File: src/rtl/control_sequencer.sv
// Hardwired Moore controller for the register-ALU datapath: fetch in T0-T2, execute in T3-T6.
// Control strobes are a decode of the state register and IR; an instruction counter and a sticky memory-timeout flag are kept alongside.
module control_sequencer #(
  parameter int unsigned CNT_W       = 16,
  parameter int unsigned MEM_TIMEOUT = 15
) (
  input  logic             Clock,
  input  logic             clear,
  input  logic [31:0]      IR,
  input  logic             MemReady,
  output logic             PCout,
  output logic             Zlowout,
  output logic             Zhighout,
  output logic             MDRout,
  output logic             MARin,
  output logic             PCin,
  output logic             MDRin,
  output logic             IRin,
  output logic             Yin,
  output logic             Zin,
  output logic             HIin,
  output logic             LOin,
  output logic             IncPC,
  output logic             Read,
  output logic [15:0]      Rout,
  output logic [15:0]      Rin,
  output logic [3:0]       operation,
  output logic             Run,
  output logic             ill_op,
  output logic             mem_err,
  output logic [CNT_W-1:0] instr_cnt
);

  typedef enum logic [3:0] {
    S_RST, S_T0, S_T1, S_T2, S_T3, S_T4, S_T5, S_T6, S_HALTED
  } state_t;

  typedef enum logic [2:0] {
    C_BIN, C_MULDIV, C_UNARY, C_NOP, C_ILL, C_HALT
  } class_t;

  localparam logic [7:0] WAIT_LAST = 8'(MEM_TIMEOUT - 1);

  state_t     state, state_next;
  class_t     cls;
  logic [7:0] wait_cnt, wait_next;
  logic [3:0] alu_op;
  logic       mem_err_set, instr_done;
  logic [4:0] op;
  logic [3:0] ra, rb, rc;
  logic       unused_ir;

  assign op        = IR[31:27];
  assign ra        = IR[26:23];
  assign rb        = IR[22:19];
  assign rc        = IR[18:15];
  assign unused_ir = ^IR[14:0];

  function automatic logic [15:0] onehot(input logic [3:0] n);
    return 16'(1) << n;
  endfunction

  always_comb begin
    cls    = C_ILL;
    alu_op = 4'd0;
    case (op)
      5'b00011: begin cls = C_BIN;    alu_op = 4'd1;  end
      5'b00100: begin cls = C_BIN;    alu_op = 4'd2;  end
      5'b00101: begin cls = C_BIN;    alu_op = 4'd3;  end
      5'b00110: begin cls = C_BIN;    alu_op = 4'd4;  end
      5'b00111: begin cls = C_BIN;    alu_op = 4'd5;  end
      5'b01000: begin cls = C_BIN;    alu_op = 4'd6;  end
      5'b01001: begin cls = C_BIN;    alu_op = 4'd7;  end
      5'b01010: begin cls = C_BIN;    alu_op = 4'd8;  end
      5'b01110: begin cls = C_MULDIV; alu_op = 4'd9;  end
      5'b01111: begin cls = C_MULDIV; alu_op = 4'd10; end
      5'b10000: begin cls = C_UNARY;  alu_op = 4'd11; end
      5'b10001: begin cls = C_UNARY;  alu_op = 4'd12; end
      5'b11010: cls = C_NOP;
      5'b11011: cls = C_HALT;
      default:  cls = C_ILL;
    endcase
  end

  always_ff @(posedge Clock) begin
    if (clear) begin
      state     <= S_RST;
      wait_cnt  <= '0;
      mem_err   <= 1'b0;
      instr_cnt <= '0;
    end else begin
      state    <= state_next;
      wait_cnt <= wait_next;
      if (mem_err_set) mem_err <= 1'b1;
      if (instr_done)  instr_cnt <= instr_cnt + CNT_W'(1);
    end
  end

  always_comb begin
    state_next  = state;
    wait_next   = wait_cnt;
    mem_err_set = 1'b0;
    instr_done  = 1'b0;
    PCout = 1'b0; Zlowout = 1'b0; Zhighout = 1'b0; MDRout = 1'b0;
    MARin = 1'b0; PCin = 1'b0; MDRin = 1'b0; IRin = 1'b0;
    Yin = 1'b0; Zin = 1'b0; HIin = 1'b0; LOin = 1'b0;
    IncPC = 1'b0; Read = 1'b0;
    Rout = '0; Rin = '0; operation = '0;
    Run = 1'b1; ill_op = 1'b0;
    case (state)
      S_RST: state_next = S_T0;
      S_T0: begin
        PCout = 1'b1; MARin = 1'b1; IncPC = 1'b1; Zin = 1'b1;
        wait_next  = '0;
        state_next = S_T1;
      end
      S_T1: begin
        Zlowout = 1'b1; PCin = 1'b1; Read = 1'b1; MDRin = 1'b1;
        if (MemReady) begin
          wait_next  = '0;
          state_next = S_T2;
        end else begin
          wait_next = wait_cnt + 8'd1;
          if (wait_cnt == WAIT_LAST) begin
            mem_err_set = 1'b1;
            state_next  = S_HALTED;
          end
        end
      end
      S_T2: begin
        MDRout = 1'b1; IRin = 1'b1;
        state_next = S_T3;
      end
      S_T3: begin
        state_next = S_T4;
        case (cls)
          C_BIN:    begin Rout = onehot(rb); Yin = 1'b1; end
          C_MULDIV: begin Rout = onehot(ra); Yin = 1'b1; end
          C_UNARY:  begin Rout = onehot(rb); operation = alu_op; Zin = 1'b1; end
          C_HALT:   begin instr_done = 1'b1; state_next = S_HALTED; end
          C_ILL:    begin ill_op = 1'b1; instr_done = 1'b1; state_next = S_T0; end
          default:  begin instr_done = 1'b1; state_next = S_T0; end
        endcase
      end
      S_T4: begin
        state_next = S_T0;
        case (cls)
          C_BIN:    begin Rout = onehot(rc); operation = alu_op; Zin = 1'b1; state_next = S_T5; end
          C_MULDIV: begin Rout = onehot(rb); operation = alu_op; Zin = 1'b1; state_next = S_T5; end
          C_UNARY: begin
            // R0 is hardwired read-only, so its load strobe is masked off
            Zlowout = 1'b1; Rin = onehot(ra) & 16'hFFFE; instr_done = 1'b1;
          end
          default: ;
        endcase
      end
      S_T5: begin
        Zlowout    = 1'b1;
        state_next = S_T0;
        if (cls == C_MULDIV) begin
          LOin = 1'b1; state_next = S_T6;
        end else begin
          Rin = onehot(ra) & 16'hFFFE; instr_done = 1'b1;
        end
      end
      S_T6: begin
        Zhighout = 1'b1; HIin = 1'b1; instr_done = 1'b1;
        state_next = S_T0;
      end
      S_HALTED: Run = 1'b0;
      default:  state_next = S_RST;
    endcase
  end

endmodule

File: config.mk
export PLATFORM = asap7
export DESIGN_NAME = control_sequencer
export DESIGN_NICKNAME = d
export VERILOG_FILES = /design/src/rtl/control_sequencer.sv
export SDC_FILE = /design/constraint.sdc
export NUM_CORES = 1
export LEC_CHECK = 0
export ABC_AREA = 1
export BUFFER_PORTS_ARGS = -buffer_cell BUFx4_ASAP7_75t_R
export CORE_ASPECT_RATIO = 0.7
export CORE_MARGIN = 3
export CORE_UTILIZATION = 50
export CORNER = TC
export DETAILED_ROUTE_END_ITERATION = 10
export PLACE_DENSITY = 0.81
export SYNTH_ARGS = -nofsm -noshare
export SYNTH_HDL_FRONTEND = slang
export SYNTH_SLANG_ARGS = --single-unit
File: constraint.sdc
# times in ps, capacitances in fF
create_clock -name Clock -period 310 [get_ports Clock]
set_input_delay 0 -clock Clock [delete_from_list [all_inputs] [get_ports Clock]]
set_output_delay 0 -clock Clock [all_outputs]
set_load 5 [all_outputs]
==> results of run 1 <==
==> repair_timing <==
item | CTS | global route
hold buffers | 3 | 1
pin swaps | 0 | 1
setup buffers | 5 | 3
hold endpoints to repair | 21 | 2
resized for setup | 5 | 12
gates cloned | 0 | 2
setup endpoints to repair | 34 | 33
==> worst min-delay path, delay by kind of cell <==
family / cells / cell delay (ps)
AO/OA/AOI/OAI: 2 / 33
buffers and inverters: 2 / 40
AND/OR/NAND/NOR: 1 / 9
==> stage by stage <==
stage          std cells  setup TNS (ps)
2_1_floorplan        512               0
3_3_place_gp         633               0
3_5_place_dp         633               0
4_1_cts              649               0
5_1_grt              655         -0.8244
6_report             655               0
==> path summary, 6_finish.rpt <==
path / from / end
worst max register to register: state[0] / instr_cnt[15]
worst max-delay path: state[1] / Rin[15]
worst min-delay path: MemReady / state[0]
worst min register to register: wait_cnt[2] / wait_cnt[2]
==> flip-flops by register name, indices dropped and copies added (netlist names) <==
signal     flops
instr_cnt     16
wait_cnt       8
state          4
mem_err        1
==> cell usage in the layout, fill, tap and decap left out, drive strengths merged <==
cell type and instances:
AND2 28, AND3 50, AND4 4, AO21 5, AO221 1, AOI21 60
AOI211 1, AOI22 1, BUF 120, DFFHQN 29, INV 58, NAND2 63
NAND3 23, NOR2 58, NOR3 4, OA21 5, OA211 2, OAI21 37
OR3 6, OR4 19, TIELO 1, XOR2 18
==> logic make-up after synthesis <==
logic type	count (synthesis)
buffers and inverters	98
other	1
AO/OA/AOI/OAI	112
AND/OR/NAND/NOR	254
flip-flops	29
XOR/XNOR	18
==> power by group through the flow <==
stage / registers [mW] / clock network [mW] / logic, mW
3_3_place_gp: 0.134 / 0 / 0.205
5_1_grt: 0.128 / 0.0848 / 0.238
2_1_floorplan: 0.130 / 0 / 0.170
4_1_cts: 0.128 / 0.0807 / 0.224
3_5_place_dp: 0.135 / 0 / 0.207
6_report: 0.128 / 0.0794 / 0.228
==> layer usage <==
metal	share of wire	up-vias	wire, um
M4	0.15	57	212
M7	0	-	0
M2	0.37	2434	523
M5	0.042	0	59
M6	0	0	0
M1	-	1839	-
M3	0.43	293	608
==> cells in the mapped netlist <==
cell,instances
AOI22x1,1
NAND2x2,3
BUFx3,4
INVx2,4
NOR3x1,3
NOR2x2,7
OA211x2,2
OAI21x1,37
OR3x1,6
AO21x1,5
AND2x2,28
NAND3x1,20
NOR2x1,51
BUFx6f,6
AOI21x1,60
OA21x2,5
INVx1,52
TIELOx1,1
AND4x1,4
XOR2x2,18
AO221x1,1
BUFx2,29
DFFHQNx1,29
OR4x1,19
AND3x1,50
BUFx4f,2
NOR3x2,1
AOI211x1,1
NAND3x2,3
INVx3,1
NAND2x1,59
==> layout make-up <==
cell class	count	share of cell area
well taps	62	0.02699
clock buffers	7	0.01045
flip-flops and latches	29	0.1264
inverters	57	0.03917
repair buffers	113	0.1713
multi-input cells	385	0.6239
clock inverters	1	0.001088
tie cells	1	0.0006529
==> flow_summary.json, run 1 <==
{
  "worst_slack_ps": 9.880,
  "critPathTopFamily": "buffers and inverters",
  "drcViolationCount": 0,
  "cts_tree": "built",
  "slew_headroom": 0.6944,
  "place_area_um2": 64.50,
  "hpwl_mm": 1.142,
  "drv_cap": 0,
  "globalRoutem4Util": 0.03587,
  "path_depth": 8,
  "syn_inst": 512,
  "critPathMaxFanout": 7,
  "core_um2": 105.8,
  "ys_types": 31,
  "clk_pin_slew_ps": 20,
  "htreeDepth": 2,
  "dp_worst_setup_slack_ps": 21.47,
  "grt_busiest_layer": "M2",
  "die_h_um": 14.87,
  "pin_count": 104,
  "crit_path_frequent_cell": "NOR2x2",
  "skew_ps": 3.285,
  "synth_compound_area_frac": 0.2309,
  "ys_seq_area_frac": 0.1506,
  "die_w_um": 18.66,
  "final_util": 0.6334,
  "antenna_left": 0,
  "grt_pass1_wl_mm": 2.166,
  "seq_power_share": 0.294,
  "ys_seq_elements": 29,
  "worstPathCellList": "INVx2, BUFx3, NAND3x1, NOR2x2, NOR2x2, BUFx4f, NOR2x1, BUFx4",
  "syn-cell-area_um2": 56.13,
  "grt_max_degree": 24,
  "n_antenna_cell": 0,
  "gp_congestion": 0.5506,
  "placementRows": 31,
  "worstMarginPinSlew_ps": 97.80,
  "critical_path_required_ps": 310,
  "power_density_nw_per_um2": 6497,
  "clockBufferDepth": 2,
  "grt_usage": 0.05949,
  "fmax_ghz": 3.332,
  "yosysWarnings": 1,
  "cts_buffers": 5,
  "cp_data_arrival_time_ps": 300,
  "power.share.switching": 0.4286,
  "synth_xor_area_frac": 0.05143,
  "finalHoldViolations": 0,
  "synth_comb_area_leader": "simple AND/OR/NAND/NOR gates",
  "peakVddDrop_mv": 2.665,
  "reg2reg_depth": 8,
  "fillers": 585,
  "viasPerCell": 7.058,
  "fin_nets": 627,
  "wl_mm": 1.403,
  "synth_top_area_frac": 0.1506,
  "yosys.area_share.adder": 0,
  "syn-num-nets": 547,
  "numClockSinks": 29,
  "final_max_slew_viol_count": 0,
  "fin_crit_sh": 0.9681,
  "drtIter0Drc": 49,
  "dr.pass1.iters": 4,
  "synth-simple-area-share": 0.4566,
  "grt_util_m3": 0.1021,
  "vias": 4623,
  "io_buffers": 87,
  "ctsRootBufferMaster": "BUFx4",
  "worst_hold_slack_ps": 10.69,
  "initial_utilization": 0.5307,
  "synth_area_leaders": "DFFHQNx1 (15%), AOI21x1 (12%), NAND2x1 (9.2%), NOR2x1 (7.9%), AND3x1 (7.8%)",
  "combPwrFrac": 0.524,
  "synth_area_leader_cell": "DFFHQNx1",
  "syn_area_per_cell_um2": 0.1096,
  "p_sw_mw": 0.1866,
  "p_leak_nw": 70.53,
  "hold_path_depth": 5,
  "die_area_um2": 277.4,
  "critPathLaunchType": "flop",
  "critPathMaxStageDelay_ps": 59,
  "cp-end-kind": "output port",
  "r2r_setup_slack_ps": 10,
  "area_growth_pct": 19.35,
  "hp-class": "in2reg",
  "grt_pass1_vias": 4114,
  "cp_num_buf_inv": 4,
  "setup_viol": 0,
  "seqCellArea_um2": 8.471,
  "status": "finished, final reports clean",
  "grt-ovfl-total": 0,
  "m2_usage": 0.1367,
  "clock_latency_ps": 55,
  "layout_min_cycle_time_ps": 300.1,
  "routedWlPerCell_um": 2.142,
  "critPathKind": "reg2out",
  "slowest_stage": "DFFHQNx1",
  "final_area_um2": 67.00,
  "drive_gt1_frac": 0.3373,
  "fin_total_pwr_mw": 0.4353,
  "multiInputGateArea_um2": 41.80,
  "power_frac_clock": 0.182,
  "p_int_mw": 0.2487
}
No activity file was read; power rests on OpenSTA's default activity.
==> run 2: changes to the inputs <==
--- a/config.mk
+++ b/config.mk
@@ -8,11 +8,11 @@
 export ABC_AREA = 1
 export BUFFER_PORTS_ARGS = -buffer_cell BUFx4_ASAP7_75t_R
 export CORE_ASPECT_RATIO = 0.7
-export CORE_MARGIN = 3
-export CORE_UTILIZATION = 50
+export CORE_MARGIN = 1
+export CORE_UTILIZATION = 51
 export CORNER = TC
 export DETAILED_ROUTE_END_ITERATION = 10
-export PLACE_DENSITY = 0.81
+export PLACE_DENSITY = 0.82
 export SYNTH_ARGS = -nofsm -noshare
 export SYNTH_HDL_FRONTEND = slang
 export SYNTH_SLANG_ARGS = --single-unit
==> run 2 against run 1 <==
  * Fmax decreased by 1.4%
  * Non-clock buffer count fell by 6
  * Sequential cell count unchanged
  * Combinational power decreased by 5%
  * Total power is 1.3% higher
  * Clock power increased by 18%
  * Critical path depth rose by 1
  * Hold slack worse by 10 ps
  * Clock-buffer cell count grew 1
  * Setup slack worse by 4.1 ps
==> flow_summary.json, run 2 (same netlist as run 1, synthesis figures left out) <==
{
  "slew_headroom": 0.6986,
  "placementRows": 32,
  "die_area_um2": 156.7,
  "numClockSinks": 29,
  "slowest_stage": "DFFHQNx1",
  "die_h_um": 10.78,
  "layout_min_cycle_time_ps": 304.2,
  "die_w_um": 14.54,
  "ctsRootBufferMaster": "BUFx4",
  "drtIter0Drc": 102,
  "htreeDepth": 2,
  "critPathLaunchType": "flop",
  "critPathMaxFanout": 5,
  "p_leak_nw": 70.57,
  "worstHoldStart": "clear",
  "finalHoldViolations": 0,
  "status": "finished, final reports clean",
  "drv_cap": 0,
  "multiInputGateArea_um2": 41.87,
  "fin_crit_sh": 0.9814,
  "hold_path_depth": 3,
  "fin_nets": 621,
  "cp_data_arrival_time_ps": 304,
  "peakVddDrop_mv": 2.956,
  "drive_gt1_frac": 0.3339,
  "wl_m4_um": 124,
  "power_frac_clock": 0.213,
  "regMostFlops": "instr_cnt",
  "r2r_start": "state[1]",
  "n_antenna_cell": 0,
  "hp-class": "in2reg",
  "hpwl_um": 954.4,
  "reg2reg_to": "instr_cnt[13]",
  "fillers": 570,
  "cts_tree": "built",
  "critical_path_required_ps": 310,
  "top_layer": "M5",
  "seq_power_share": 0.297,
  "grt-ovfl-total": 0,
  "power.share.switching": 0.4145,
  "clock_latency_ps": 54,
  "grt_pass1_wl_mm": 1.918,
  "critPathKind": "reg2out",
  "routedWlPerCell_um": 1.846,
  "gp_congestion": 0.5685,
  "cp_num_buf_inv": 4,
  "cp-end-kind": "output port",
  "m3_wirelength_um": 533,
  "top_regs": "instr_cnt: 16 flops, wait_cnt: 8 flops, state: 4 flops",
  "grt_max_degree": 24,
  "final_util": 0.6213,
  "seqCellArea_um2": 8.471,
  "clk_pin_slew_ps": 20,
  "worst_hold_slack_ps": 0.3592,
  "dr.pass1.iters": 4,
  "reg2reg_depth": 8,
  "r2r_setup_slack_ps": 16,
  "cts_buffers": 5,
  "skew_ps": 2.648,
  "drcViolationCount": 0,
  "clockBufferDepth": 2,
  "final_max_slew_viol_count": 0,
  "setup_viol": 0,
  "critPathTopFamily": "simple AND/OR/NAND/NOR gates",
  "p_sw_mw": 0.1827,
  "initial_utilization": 0.5208,
  "rsz0062_at_grt": "yes",
  "wl_m2_um": 499,
  "vias": 4613,
  "fmax_ghz": 3.287,
  "power_density_nw_per_um2": 6584,
  "worstMarginPinSlew_ps": 96.46,
  "critPathMaxStageDelay_ps": 64,
  "wl_mm": 1.202,
  "core_um2": 107.8,
  "largest_register_ffs": 16,
  "final_cell_mix": "BUFx4 (92), AOI21x1 (60), NAND2x1 (57)",
  "antenna_left": 0,
  "io_buffers": 87,
  "viasPerCell": 7.086,
  "p_int_mw": 0.2581,
  "worstPathCellList": "INVx2, NOR2x2, NAND2x1, INVx2, AND2x4, NOR2x2, BUFx4f, NOR2x1, BUFx4",
  "layout_commonest_cell": "BUFx4",
  "pin_count": 104,
  "final_cells": 651,
  "min_to": "wait_cnt[4]",
  "grt_usage": 0.09243,
  "combPwrFrac": 0.490,
  "grt_pass1_vias": 4133,
  "area_growth_pct": 19.30,
  "place_inst": 635
}
[run 2: layout make-up]
class / instances / area share
clock buffers: 8 / 0.01415
inverters: 57 / 0.03919
multi-input cells: 385 / 0.6253
flip-flops and latches: 29 / 0.1265
well taps: 64 / 0.02787
tie cells: 1 / 0.0006532
repair buffers: 107 / 0.1663
[run 2: power groups by stage]
| stage | clock, mW | sequential (mW) | combinational (mW) |
|---|---|---|---|
| after floorplan | 0 | 0.130 | 0.170 |
| after global placement | 0 | 0.134 | 0.203 |
| after detailed placement | 0 | 0.135 | 0.204 |
| after CTS | 0.0939 | 0.131 | 0.214 |
| after global routing | 0.0981 | 0.131 | 0.224 |
| final | 0.0937 | 0.131 | 0.216 |
[run 2: repair_timing]
action,CTS,global route
setup buffers,3,0
pin swaps,6,3
gates resized for setup,10,15
setup endpoints to repair,35,36
hold buffers,3,0
cloned,0,2
hold endpoints to repair,21,0
[run 2: tightest hold or removal path, cell delays in order]
cell,delay [ps]
BUFx2,13
BUFx4,40
AOI21x1,14
[run 2: worst max path at each step]
| stage | start | to | slack, ps | depth (start not counted) |
|---|---|---|---|---|
| after floorplan | state[3] | instr_cnt[10] | 1 | 11 |
| after global placement | state[1] | Zin | 24 | 8 |
| after detailed placement | state[1] | Zin | 21 | 8 |
| after CTS | state[3] | Rout[3] | -5 | 7 |
| after global routing | state[3] | Rin[4] | -3 | 9 |
| final | state[3] | Rin[4] | 6 | 9 |
[run 2: routing by layer]
metal	vias up	GRT usage
M1	1828	-
M6	0	0
M5	0	0.02070
M3	280	0.1646
M4	55	0.03004
M2	2450	0.2337
M7	-	0
[run 2: stage by stage]
stage          setup slack, ps  power (mW)  TNS (ps)  cell area [um2]
2_1_floorplan            1.250      0.3008         0            56.13
3_3_place_gp             24.28      0.3371         0            64.56
3_5_place_dp             21.39      0.3389         0            64.56
4_1_cts                 -4.615      0.4383    -55.04            66.28
5_1_grt                 -2.830      0.4532    -19.44            66.97
6_report                 5.760      0.4409         0            66.97
==> run 3: changes to the inputs <==
--- a/config.mk
+++ b/config.mk
@@ -12,6 +12,7 @@
 export CORE_UTILIZATION = 51
 export CORNER = TC
 export DETAILED_ROUTE_END_ITERATION = 10
+export HOLD_SLACK_MARGIN = 12.0
 export PLACE_DENSITY = 0.82
 export SYNTH_ARGS = -nofsm -noshare
 export SYNTH_HDL_FRONTEND = slang
==> run 3 against run 2 <==
  * Utilization is 0.27 points higher
  * Global-route usage rose by 0.077 points
  * Die area did not move
  * Hold slack improved by 14 ps
  * Via count up 0.93%
  * Clock-buffer cell count is the same
  * Critical path type unchanged
  * Critical endpoint unchanged
  * Largest power group unchanged
==> flow_summary.json, run 3 (same netlist as run 1, synthesis figures left out) <==
{
  "drtIter0Drc": 109,
  "critPathLaunchType": "flop",
  "dr.pass1.iters": 3,
  "clock_latency_ps": 54,
  "regMostFlops": "instr_cnt",
  "grt_usage": 0.09321,
  "cp-end-kind": "output port",
  "die_area_um2": 156.7,
  "htreeDepth": 2,
  "seq_power_share": 0.299,
  "fmax_ghz": 3.283,
  "initial_utilization": 0.5208,
  "power.share.switching": 0.4149,
  "fin_nets": 625,
  "p_int_mw": 0.2565,
  "clockBufferDepth": 2,
  "setup_viol": 0,
  "status": "finished, final reports clean",
  "multiInputGateArea_um2": 41.87,
  "die_w_um": 14.54,
  "largest_register_ffs": 16,
  "layout_min_cycle_time_ps": 304.6,
  "grt-ovfl-total": 0,
  "final_cell_mix": "BUFx4 (92), AOI21x1 (60), NAND2x1 (57)",
  "final_area_um2": 67.26,
  "rsz0062_at_grt": "yes",
  "grt_max_degree": 23,
  "hpwl_um": 954.4,
  "drive_gt1_frac": 0.3384,
  "layout_commonest_cell": "BUFx4",
  "top_regs": "instr_cnt: 16 flops, wait_cnt: 8 flops, state: 4 flops",
  "hp-class": "in2reg",
  "gp_congestion": 0.5685,
  "pin_count": 104,
  "finalHoldViolations": 0,
  "seqCellArea_um2": 8.471,
  "placementRows": 32,
  "fin_crit_sh": 0.9825,
  "combPwrFrac": 0.487,
  "skew_ps": 2.691,
  "io_buffers": 87,
  "fillers": 572,
  "drv_cap": 0,
  "die_h_um": 10.78,
  "clk_pin_slew_ps": 20,
  "critical_path_required_ps": 310,
  "routedWlPerCell_um": 1.844,
  "worstMarginPinSlew_ps": 145.5,
  "m3_wirelength_um": 529,
  "critPathMaxFanout": 5,
  "finalSetupTns_ps": 0,
  "wl_m4_um": 132,
  "place_area_um2": 64.56,
  "drcViolationCount": 0,
  "power_frac_clock": 0.214,
  "final_max_slew_viol_count": 0,
  "p_sw_mw": 0.1819,
  "power_density_nw_per_um2": 6519,
  "peakVddDrop_mv": 2.812,
  "ctsRootBufferMaster": "BUFx4",
  "viasPerCell": 7.108,
  "grt_pass1_vias": 4148,
  "cts_buffers": 5,
  "core_um2": 107.8,
  "cts_tree": "built",
  "p_leak_nw": 70.84,
  "grt_pass1_wl_mm": 1.934,
  "numClockSinks": 29,
  "critPathKind": "reg2out",
  "wl_mm": 1.208,
  "n_antenna_cell": 0,
  "slew_headroom": 0.5453,
  "vias": 4656,
  "antenna_left": 0,
  "wl_m2_um": 500,
  "area_growth_pct": 19.82,
  "cp_data_arrival_time_ps": 305
}
-- run 3: worst paths after layout --
check                            startpoint            end  slack [ps]  cells past startpoint
worst max-delay path               state[3]         Rin[4]           5                      9
worst min-delay path               MemReady       state[0]          14                      5
worst max register to register     state[1]  instr_cnt[13]          16                      8
worst min register to register  wait_cnt[2]    wait_cnt[2]          71                      2
-- run 3: through the flow --
stage | hold WS, ps | instances | worst slack (ps) | power [mW] | util
after global routing | 12.99 | 655 | -2.830 | 0.4510 | 0.6241
after global placement | 46.63 | 635 | 24.28 | 0.3371 | 0.5990
final | 13.90 | 655 | 5.415 | 0.4385 | 0.6241
after CTS | 13.56 | 653 | -4.615 | 0.4363 | 0.6177
after floorplan | 20.54 | 512 | 1.250 | 0.3008 | -
after detailed placement | 46.52 | 635 | 21.39 | 0.3389 | 0.5990
-- run 3: per-layer routing --
metal  part of all wire  up-vias  global-route usage
M1                    -     1836                   -
M5                0.038        0             0.02125
M2                 0.41     2465              0.2371
M4                 0.11       57             0.02978
M7                    0        -                   0
M6                    0        0                   0
M3                 0.44      298              0.1648
-- run 3: what timing repair did --
item | 4_1_cts | 5_1_grt
hold buffers | 7 | 0
cloned | 0 | 2
pin swaps | 6 | 3
endpoints found under the setup margin | 35 | 36
gates resized for setup | 10 | 15
hold endpoints to repair | 23 | 0
setup buffers | 3 | 0
-- run 3: power by group through the flow --
stage / registers, mW / clock network, mW / logic [mW]
2_1_floorplan: 0.130 / 0 / 0.170
3_3_place_gp: 0.134 / 0 / 0.203
3_5_place_dp: 0.135 / 0 / 0.204
4_1_cts: 0.131 / 0.0939 / 0.212
5_1_grt: 0.131 / 0.0981 / 0.222
6_report: 0.131 / 0.0937 / 0.214
-- run 3: area by class of cell --
class	instances	share of cell area
well taps	64	0.02775
clock buffers	8	0.01409
tie cells	1	0.0006503
repair buffers	111	0.1700
flip-flops and latches	29	0.1259
inverters	57	0.03902
multi-input cells	385	0.6226
-- run 3: worst max-delay path, stage by stage, from the launching register on --
cell      delay, ps
DFFHQNx1         64
INVx2            17
NOR2x2           17
NAND2x1          23
INVx2            14
AND2x4           25
NOR2x2           17
BUFx4f           26
NOR2x1           11
BUFx4            32
